===== src/rtl/clock_div_pkg.sv =====
// Shared constants for the runtime-selectable clock divider: half-period table,
// controller state encoding and default selection widths.
package clock_div_pkg;

    localparam int DEF_SEL_W = 2;
    localparam int DEF_N_SEL = 4;

    // Half-period of clk_out in clk_in cycles, indexed by selection code.
    localparam int unsigned HALF_TABLE [4] = '{32'd1, 32'd2, 32'd5, 32'd50};

    typedef enum logic {
        RUN  = 1'b0,
        PEND = 1'b1
    } ctrl_state_e;

    function automatic int unsigned half_of(input int unsigned sel);
        return (sel < 32'd4) ? HALF_TABLE[sel[1:0]] : HALF_TABLE[0];
    endfunction

endpackage


===== src/rtl/clock_div_core.sv =====
// Toggle counter producing a 50 % duty clk_out from a loadable half-period.
// Optional tick output is compiled in with CLKDIV_CTRL_TICK_EN.
module clock_div_core #(
    parameter int CNT_W = 32
) (
    input  logic             clk_in,
    input  logic             reset,
    input  logic [CNT_W-1:0] half,
    output logic             clk_out,
    output logic             boundary
`ifdef CLKDIV_CTRL_TICK_EN
    ,
    output logic             tick
`endif
);

    logic [CNT_W-1:0] cnt;
    logic             wrap;

    assign wrap     = (cnt == half - CNT_W'(1));
    // The falling-edge wrap is the only point where a new half-period may take over.
    assign boundary = wrap && clk_out;

    always_ff @(posedge clk_in) begin
        if (reset) begin
            cnt     <= '0;
            clk_out <= 1'b0;
        end else if (wrap) begin
            cnt     <= '0;
            clk_out <= ~clk_out;
        end else begin
            cnt     <= cnt + CNT_W'(1);
        end
    end

`ifdef CLKDIV_CTRL_TICK_EN
    always_ff @(posedge clk_in) begin
        if (reset) begin
            tick <= 1'b0;
        end else begin
            tick <= wrap && !clk_out;
        end
    end
`endif

endmodule


===== src/rtl/clock_div_controller.sv =====
// Glitch-free clock divider controller: accepts divide-ratio changes and applies
// them on a clk_out falling edge. Define CLKDIV_CTRL_TICK_EN to add the tick output.
module clock_div_controller
    import clock_div_pkg::*;
#(
    parameter int SEL_W     = DEF_SEL_W,
    parameter int N_SEL     = DEF_N_SEL,
    parameter int RESET_SEL = 0,
    parameter int CNT_W     = 32
) (
    input  logic             clk_in,
    input  logic             reset,
    input  logic [SEL_W-1:0] sel_req,
    input  logic             sel_valid,
    output logic             sel_ready,
    output logic             clk_out,
    output logic [SEL_W-1:0] sel_cur,
    output logic             busy
`ifdef CLKDIV_CTRL_TICK_EN
    ,
    output logic             tick
`endif
);

    localparam logic [31:0] N_SEL_U = 32'(N_SEL);

    ctrl_state_e      state;
    logic [SEL_W-1:0] sel_next;
    logic [CNT_W-1:0] half_cur;
    logic             boundary;
    logic             req_useful;

    // Handshake: a request transfers on any clk_in edge where sel_valid and
    // sel_ready are both high; the requester holds sel_req/sel_valid until then.
    assign sel_ready  = (state == RUN) && !reset;
    assign busy       = (state == PEND);
    assign half_cur   = CNT_W'(half_of(32'(sel_cur)));
    assign req_useful = (sel_req != sel_cur) && (32'(sel_req) < N_SEL_U);

    clock_div_core #(
        .CNT_W (CNT_W)
    ) u_core (
        .clk_in   (clk_in),
        .reset    (reset),
        .half     (half_cur),
        .clk_out  (clk_out),
        .boundary (boundary)
`ifdef CLKDIV_CTRL_TICK_EN
        ,
        .tick     (tick)
`endif
    );

    // A request accepted on the boundary edge itself only becomes PEND after
    // that edge, so it waits for the following falling edge.
    always_ff @(posedge clk_in) begin
        if (reset) begin
            state    <= RUN;
            sel_cur  <= SEL_W'(RESET_SEL);
            sel_next <= SEL_W'(RESET_SEL);
        end else begin
            case (state)
                RUN: begin
                    if (sel_valid && req_useful) begin
                        sel_next <= sel_req;
                        state    <= PEND;
                    end
                end
                PEND: begin
                    if (boundary) begin
                        sel_cur <= sel_next;
                        state   <= RUN;
                    end
                end
                default: state <= RUN;
            endcase
        end
    end

endmodule


===== config.mk =====
export PLATFORM = ihp-sg13g2
export DESIGN_NAME = clock_div_controller
export DESIGN_NICKNAME = d
export VERILOG_FILES = /design/src/rtl/clock_div_pkg.sv /design/src/rtl/clock_div_core.sv /design/src/rtl/clock_div_controller.sv
export SDC_FILE = /design/constraint.sdc
export NUM_CORES = 1
export LEC_CHECK = 0
export ABC_AREA = 0
export BUFFER_PORTS_ARGS = -buffer_cell sg13g2_buf_2
export CORE_UTILIZATION = 57
export CTS_CLUSTER_SIZE = 4
export DETAILED_ROUTE_END_ITERATION = 8
export PLACE_DENSITY = 0.79
export REMOVE_ABC_BUFFERS = 1
export SKIP_LAST_GASP = 1
export SLEW_MARGIN = 25
export SYNTH_ARGS = -nofsm -noshare
export SYNTH_HDL_FRONTEND = slang
export SYNTH_HIERARCHICAL = 1
export SYNTH_SLANG_ARGS = --single-unit
export TNS_END_PERCENT = 10

===== constraint.sdc =====
create_clock -name clk_in -period 2 [get_ports clk_in]
set_clock_uncertainty 0.1 [all_clocks]
set_input_delay 0.3 -clock clk_in [delete_from_list [all_inputs] [get_ports clk_in]]
set_output_delay 0.3 -clock clk_in [all_outputs]
set_load 0.01 [all_outputs]

==> flow_summary.yaml, run 1 <==
layout:
  drive_gt1_frac: 0.0909
  finalNonFillerCells: 517
  antenna_cells: 0
  utilization: 0.772
  syn2layout_area_growth_pct: 27.5
  fin_nets: 522
  fin_area_sq_um: 6660
clock_tree:
  holdBufCountCts: 0
  clkTransAtPathRegs_ps: 40
  cts_tree: "built"
  numCtsBuffers: 9
  insertion_delay_ps: 230
  cts.sinks: 38
  ctsLongestPathBuffers: 2
  cts-htree-levels: 3
  ctsRootBufferMaster: "buf_4"
place:
  gp_congestion: 0.513
  dp_hpwl_um: 6690
  postPlaceCellArea_sq_um: 6430
  dpl_worst_slack_ps: -116
  dp.cells: 505
  port_buffers: 9
outcome:
  violations: "negative setup slack"
  run_status: "finished with violations"
floorplan:
  taps: 0
  dieArea_sq_um: 17100
  start_util: 0.605
  die_w_um: 131
  placementRows: 24
  ios: 10
  die_h_um: 131
  core_area_sq_um: 8620
setup_path:
  arrival_ps: 2080
  r2r_slack_ps: -70
  slowest_stage: "nand4_1"
  cp_top_family: "simple AND/OR/NAND/NOR gates"
  path_class: "register to register"
  endpoint_kind: "register"
  max_stage_delay_ps: 250
  path_cells: "nor2b_2, nor4_2, nand4_1, buf_4, or3_2, and4_1, a221oi_1, nand4_1, o21ai_1, buf_2, buf_8, nor2_1"
  cp.buffers_inverters: 3
  critPathMaxFanout: 8
  critPathMostFrequentCell: "nand4_1"
  critPathRequiredTime_ps: 2010
  cp-start-kind: "register"
timing:
  fmax_mhz: 483
  tightestPinTransition_ps: 234
  rsz0062_at_grt: "true"
  slew_violations: 0
  fin_crit_ps: 2070
  max_slew_margin: 0.907
  setup_ws_ps: -72.2
  fin_tns_setup_ps: -1740
  hold_violations: 0
  setup_viol: 31
  fin_crit_sh: 1.04
  holdWs_ps: 223
  fanout_violations: 0
drt:
  wl_per_cell_um: 15.9
  wirelength_um: 8240
  drc_errors: 0
  vias_per_cell: 4.77
  vias: 2466
  drt_pass1_iterations: 4
  ant_nets: 0
  drt-initial-drc-count: 180
grt:
  grt_first_pass_wirelength_um: 14300
  grt_pass1_vias: 2521
  grt_antenna_before_repair: 0
  use_metal3: 0.0994
  overflow: 0
  grt_max_degree: 9
  busiest_layer: "Metal2"
  use_metal2: 0.201
  track_usage: 0.0718
  grt_util_metal4: 0
yosys:
  ys_seq_area_frac: 0.357
  ys_types: 37
  syn_inst: 343
  netlist_area_sq_um: 5220
  yosysWarnings: 4
  avgSynthCellArea_sq_um: 15.2
  ys_seq_elements: 38
  ys.flop_type: "dfrbpq_1"
hold_path:
  hp-class: "register to register"
power:
  p_per_area_nw_per_um2: 226
  power_leakage_nw: 144
  p_total_mw: 1.50
  max-vdd-ir-drop_mv: 3.73
run:
  drv_cap: 0
==> registers in the layout, summed over array words and instances, names as in the netlist <==
| register | flops |
|---|---|
| u_core/clk_out | 1 |
| busy | 1 |
| sel_next | 2 |
| u_core/cnt | 32 |
| sel_cur | 2 |
==> kinds of logic after synthesis <==
logic type             share of synthesized area
buffers and inverters                     0.0424
multiplexers                              0.0320
AND/OR/NAND/NOR                            0.329
flip-flops                                 0.357
other                                    0.00417
XOR/XNOR                                   0.170
AO/OA/AOI/OAI                             0.0664
==> worst paths after layout <==
kind	from	endpoint	cells after the start
worst max-delay path	sel_cur[1]$_SDFFE_PP0P_	u_core/cnt[18]$_SDFF_PP0_	12
worst min-delay path	sel_next[1]$_SDFFE_PP0P_	sel_cur[1]$_SDFFE_PP0P_	2
worst max register to register	sel_cur[1]$_SDFFE_PP0P_	u_core/cnt[18]$_SDFF_PP0_	12
worst min register to register	sel_next[1]$_SDFFE_PP0P_	sel_cur[1]$_SDFFE_PP0P_	2
==> layout by cell type, fill, tap and decap left out, drive strengths merged <==
master,n
o21ai,11
nor2b,9
nor4,8
and3,6
dfrbpq,38
nand4,10
nor2,39
nor3,15
xnor2,31
a21o,5
buf,48
inv,19
nand2,22
tiehi,38
a221oi,5
nand3b,7
a21oi,8
nand3,19
or3,6
nand2b,5
or4,8
mux4,2
tielo,99
a22oi,3
or2,3
and4,10
xor2,30
mux2,5
and2,8
==> tightest hold or removal path, stage by stage (launching register included) <==
cell	delay, ps
dfrbpq_1	180
nand3_1	50
a21oi_2	50
==> layout make-up <==
type / instances / area [sq um]
inverter: 17 / 92.5
timing repair buffer: 39 / 383
clock inverter: 2 / 10.9
tie: 137 / 994
sequential: 38 / 1870
fill: 424 / 1970
multi-input combinational: 275 / 3180
clock buffer: 9 / 131
==> synth_stat cells, types with 3 or more instances <==
library cell,count,area (sq um)
a21o_1,5,63.5
a21oi_1,7,63.5
a221oi_1,5,72.6
a22oi_1,3,32.5
and2_1,8,72.6
and3_1,6,76.2
and4_1,10,145
buf_1,6,43.5
buf_8,3,70.8
dfrbpq_1,38,1860
inv_1,17,92.5
mux2_1,5,90.7
nand2_1,22,160
nand2b_1,5,45.4
nand3_1,19,172
nand3b_1,7,88.9
nand4_1,10,109
nor2_1,38,276
nor2b_1,8,72.6
nor3_1,14,127
nor4_1,6,65.3
o21ai_1,11,99.8
or2_1,3,27.2
or3_1,4,50.8
or4_1,8,116
xnor2_1,31,450
xor2_1,30,435
==> repair_timing <==
| action | 4_1_cts | 5_1_grt |
|---|---|---|
| pin swaps | 12 | 4 |
| resized for setup | 6 | 9 |
| setup buffers | 1 | 0 |
| endpoints found under the setup margin | 36 | 36 |
==> where the power goes <==
part           internal, mW  switching [mW]
clock network         0.168           0.171
logic                0.0517          0.0686
registers              1.04         0.00560
total                  1.26           0.245
==> routing by layer <==
layer	wire length, um	share of wire
Metal4	317	0.038
Metal3	3170	0.38
Metal2	4760	0.58
Metal5	0	0
No activity file was read; power rests on OpenSTA's default activity.
==> run 2, diff against run 1 <==
ABC_AREA = 1   (was 0)
CORE_ASPECT_RATIO = 1.5   (was unset)
CORE_UTILIZATION = 60   (was 57)
clock period = 2.4 ns   (was 2 ns; I/O delays follow)
==> flow_summary.yaml, run 2 <==
outcome:
  run_status: "finished with violations"
  violations: "negative setup slack"
drt:
  wl_per_cell_um: 13.9
  drc_errors: 0
  ant_nets: 0
  drt-initial-drc-count: 152
  vias: 2839
  wirelength_um: 8770
  vias_per_cell: 4.51
  drt_pass1_iterations: 5
grt:
  overflow: 0
  track_usage: 0.0796
  grt_first_pass_wirelength_um: 15200
  grt_max_degree: 9
  grt_pass1_vias: 2720
  grt_antenna_before_repair: 0
yosys:
  yosysWarnings: 4
  synth_common_cells: "105 x nand2_1, 63 x inv_1, 51 x xnor2_1"
  avgSynthCellArea_sq_um: 12.9
  ys_seq_elements: 38
  synth_area_leaders: "dfrbpq_1 35%, nand2_1 14%, xnor2_1 14%"
  ys_seq_area_frac: 0.347
  synth_top_area_share: 0.347
  syn_inst: 416
  ys.flop_type: "dfrbpq_1"
  yosys.area.top_type: "dfrbpq_1"
  netlist_area_sq_um: 5370
  ys_types: 24
  yosysMostFrequentCell: "nand2_1"
hold_path:
  hp-class: "input pin to register"
floorplan:
  ios: 10
  die_h_um: 151
  dieArea_sq_um: 16900
  core_area_sq_um: 8710
  start_util: 0.617
  placementRows: 30
  die_w_um: 112
  taps: 0
layout:
  final_common_cell: "nand2_1"
  largest_reg_flops: 32
  top_regs: "u_core/cnt x32, sel_cur x2, sel_next x2"
  fin_nets: 634
  fillers: 403
  syn2layout_area_growth_pct: 33.4
  utilization: 0.823
  drive_gt1_frac: 0.153
  antenna_cells: 0
  regMostFlops: "u_core/cnt"
  final_cell_mix: "100 x nand2_1, 84 x buf_1, 71 x tielo"
setup_path:
  critPathRequiredTime_ps: 2400
  critPathMaxFanout: 5
  path_class: "register to register"
  max_stage_delay_ps: 220
  slowest_stage: "dfrbpq_2"
  endpoint_kind: "register"
  critPathMostFrequentCell: "nand3_1"
  cp-start-kind: "register"
  arrival_ps: 2870
timing:
  max_slew_margin: 0.923
  holdWs_ps: 199
  fmax_mhz: 348
  rsz0062_at_grt: "true"
  slew_violations: 0
  fanout_violations: 0
  fin_crit_ps: 2870
  setup_ws_ps: -470
  hold_violations: 0
  fin_crit_sh: 1.20
  setup_viol: 36
  tightestPinTransition_ps: 192
  fin_tns_setup_ps: -13850
place:
  dpl_worst_slack_ps: -629
  port_buffers: 9
  gp_congestion: 0.480
  dp_hpwl_um: 6980
power:
  p_per_area_nw_per_um2: 175
  power_leakage_nw: 127
  max-vdd-ir-drop_mv: 2.46
clock_tree:
  insertion_delay_ps: 230
  cts-htree-levels: 3
  numCtsBuffers: 9
  ctsLongestPathBuffers: 2
  ctsRootBufferMaster: "buf_4"
  holdBufCountCts: 0
  cts.sinks: 38
  cts_tree: "built"
  clkTransAtPathRegs_ps: 40
run:
  drv_cap: 0
-- run 2: cell types whose count changed after synthesis, moves of 8 or more --
cell     delta
nor3_1     +11
nor2_2     +14
nand2_2    +12
nor2_1     -26
inv_1      +46
xnor2_1    +20
and4_1     -10
or4_1       -8
and2_1      -8
nor3_2     +16
xor2_1     -28
nand2_1    +83
o21ai_1     -8
nand3_1    +16
-- run 2: worst max-delay path: cells and delay by family, from the launching register on --
family / cells / cell delay [ps]
flip-flops: 1 / 220
AND/OR/NAND/NOR: 23 / 1880
AO/OA/AOI/OAI: 2 / 150
XOR/XNOR: 1 / 100
buffers and inverters: 4 / 280
-- run 2: through the flow --
step                total power, mW  cells  cell area (sq um)
floorplan                     0.946    514               6030
global placement              0.965    609               6880
detailed placement            0.968    609               6880
CTS                            1.26    625               7090
global route                   1.30    629               7170
finish                         1.26    629               7170
-- run 2: final cells by class --
| cell class | count | area [sq um] | share of cell area |
|---|---|---|---|
| multi-input cells | 303 | 3080 | 0.430 |
| flip-flops and latches | 38 | 1870 | 0.260 |
| repair buffers | 104 | 918 | 0.128 |
| tie cells | 109 | 791 | 0.110 |
| inverters | 64 | 367 | 0.0511 |
| clock buffers | 9 | 131 | 0.0182 |
| clock inverters | 2 | 10.9 | 0.00152 |
-- run 2: what timing repair did --
action                                 in CTS  in global routing
setup buffers                               5                  4
setup endpoints to repair                  36                 36
endpoints found under the hold margin       0                  0
pin swaps                                   8                  5
resized for setup                          11                 11
-- run 2: logic make-up (layout without fill, tap and decap cells) --
group | count (synthesis) | after routing | synth area share
other | 3 | 109 | 0.00405
XOR/XNOR | 53 | 53 | 0.143
buffers and inverters | 72 | 179 | 0.0858
AND/OR/NAND/NOR | 243 | 243 | 0.409
flip-flops | 38 | 38 | 0.347
AO/OA/AOI/OAI | 7 | 7 | 0.0118
-- run 2: power breakdown --
group	total, mW	internal (mW)	switching (mW)
clock	0.290	0.140	0.150
combinational	0.0972	0.0362	0.0609
sequential	0.869	0.865	0.00414
total	1.26	1.04	0.215
-- run 2: final timing paths --
path | start | end | slack [ps] | cells after the start
max | sel_cur[0]$_SDFFE_PP0P_ | sel_cur[0]$_SDFFE_PP0P_ | -470 | 30
min | reset | u_core/cnt[26]$_SDFF_PP0_ | 200 | 2
max reg2reg | sel_cur[0]$_SDFFE_PP0P_ | sel_cur[0]$_SDFFE_PP0P_ | -470 | 30
min reg2reg | sel_next[0]$_SDFFE_PP0P_ | sel_cur[0]$_SDFFE_PP0P_ | 240 | 2
-- run 2: layer usage --
metal   GRT usage  wire (um)  vias up  part of all wire
Metal1          -          -     1635                 -
Metal2      0.256       5940     1136              0.68
Metal3     0.0859       2520       68              0.29
Metal4          0        301        0             0.034
Metal5          0          0        -                 0
==> run 3, diff against run 2 <==
CORE_ASPECT_RATIO = unset   (was 1.5)
PLACE_DENSITY = 0.82   (was 0.79)
SYNTH_HIERARCHICAL = unset   (was 1)
==> flow_summary.yaml, run 3 <==
drt:
  drt-initial-drc-count: 92
  drt_pass1_iterations: 4
  vias: 1461
  wl_per_cell_um: 16.4
  ant_nets: 0
  vias_per_cell: 5.35
  drc_errors: 0
  wirelength_um: 4470
grt:
  grt_util_metal4: 0
  use_metal2: 0.142
  grt_max_degree: 9
  grt_pass1_vias: 1462
  use_metal3: 0.0929
  busiest_layer: "Metal2"
  overflow: 0
  grt_antenna_before_repair: 0
  grt_first_pass_wirelength_um: 7580
  track_usage: 0.0571
yosys:
  ys_types: 25
  ys_seq_area_frac: 0.553
  syn_inst: 213
  ys_seq_elements: 38
  ys.flop_type: "dfrbpq_1"
  avgSynthCellArea_sq_um: 15.8
  netlist_area_sq_um: 3360
  synth_common_cells: "39 x nor2_1, 38 x dfrbpq_1, 26 x nor3_1"
  synth_area_leaders: "dfrbpq_1 55%, nor2_1 8.4%, nor3_1 7.0%"
  synth_top_area_share: 0.553
  yosys.area.top_type: "dfrbpq_1"
  yosysMostFrequentCell: "nor2_1"
  yosysWarnings: 1
floorplan:
  ios: 10
  taps: 0
  die_h_um: 110
  start_util: 0.630
  placementRows: 19
  dieArea_sq_um: 12100
  die_w_um: 110
  core_area_sq_um: 5340
setup_path:
  endpoint_kind: "register"
  slowest_stage: "dfrbpq_1"
  cp-start-kind: "register"
  arrival_ps: 2080
  critPathMostFrequentCell: "nor3_2"
  path_cells: "inv_8, nor3_2, nand4_1, nor3_2, nand4_1, nor3_2, nand3_1, buf_4, nor3_2, nand2_2, nand2b_2, nor2b_1"
  critPathRequiredTime_ps: 2400
  path_class: "register to register"
  max_stage_delay_ps: 260
  critPathMaxFanout: 6
layout:
  drive_gt1_frac: 0.103
  antenna_cells: 0
  fin_nets: 278
  top_regs: "u_core.cnt x32, sel_cur x2, sel_next x2"
  regMostFlops: "u_core.cnt"
  syn2layout_area_growth_pct: 15.5
  final_cell_mix: "39 x nor2_1, 38 x dfrbpq_1, 38 x tiehi"
  fillers: 269
  utilization: 0.727
  fin_area_sq_um: 3880
  largest_reg_flops: 32
  final_common_cell: "nor2_1"
timing:
  fin_crit_sh: 0.868
  slew_violations: 0
  fanout_violations: 0
  setup_viol: 0
  fin_crit_ps: 2080
  tightestPinTransition_ps: 220
  hold_violations: 0
  rsz0062_at_grt: "false"
  max_slew_margin: 0.912
  fmax_mhz: 480
  setup_ws_ps: 317
  fin_tns_setup_ps: 0
place:
  dp_hpwl_um: 3420
  postPlaceCellArea_sq_um: 3730
  dpl_worst_slack_ps: 226
  gp_congestion: 0.448
  port_buffers: 9
power:
  max-vdd-ir-drop_mv: 2.79
  power_leakage_nw: 104
  p_total_mw: 1.30
  p_per_area_nw_per_um2: 334
clock_tree:
  cts_setup_buffers: 0
  cts_tree: "built"
  numCtsBuffers: 9
  ctsResizeCount: 0
  clkTransAtPathRegs_ps: 40
  cts-htree-levels: 3
  ctsLongestPathBuffers: 2
  cts.sinks: 38
  insertion_delay_ps: 220
  holdBufCountCts: 0
  ctsRootBufferMaster: "buf_4"
outcome:
  run_status: "finished, final reports clean"
hold_path:
  hp-class: "input pin to register"
run:
  drv_cap: 0
## run 3: worst paths after layout
path | start | end | slack, ps | cells after the start
max | u_core.cnt[2]$_SDFF_PP0_ | u_core.cnt[31]$_SDFF_PP0_ | 320 | 12
min | reset | busy$_SDFF_PP0_ | 170 | 2
max reg2reg | u_core.cnt[2]$_SDFF_PP0_ | u_core.cnt[31]$_SDFF_PP0_ | 320 | 12
min reg2reg | sel_next[1]$_SDFFE_PP0P_ | sel_next[1]$_SDFFE_PP0P_ | 200 | 2
## run 3: logic make-up after synthesis
group,after synthesis,share of synthesized area
other,1,0.00216
flip-flops,38,0.553
AO/OA/AOI/OAI,22,0.0593
buffers and inverters,28,0.0502
AND/OR/NAND/NOR,121,0.322
XOR/XNOR,3,0.0129
## run 3: power breakdown
part | total [mW] | internal, mW | switching, mW
Clock | 0.274 | 0.140 | 0.134
Combinational | 0.119 | 0.0423 | 0.0765
Sequential | 0.905 | 0.890 | 0.0148
## run 3: worst max-delay path: cells and delay by family, from the launching register on
family	cells	cell delay (ps)
buffers and inverters	2	150
DFF	1	260
and+or+nand+nor	10	1430
## run 3: per-layer routing
layer   vias to the layer above  routed length, um
Metal4                        0                 65
Metal5                        -                  0
Metal2                      631               2360
Metal1                      817                  -
Metal3                       13               2040
## run 3: final cells by class
class	count	area (sq um)	share of cell area
clock inverter	2	10.9	0.00280
clock buffer	9	131	0.0336
sequential	38	1860	0.479
tie	38	276	0.0710
inverter	26	154	0.0397
timing repair buffer	14	125	0.0322
multi-input combinational	146	1330	0.341
## run 3: per-stage QoR
stage / hold WS, ps / instances
after floorplan: 167 / 248
after global routing: 154 / 273
after detailed placement: 188 / 261
after global placement: 185 / 261
final: 168 / 273
after CTS: 160 / 272
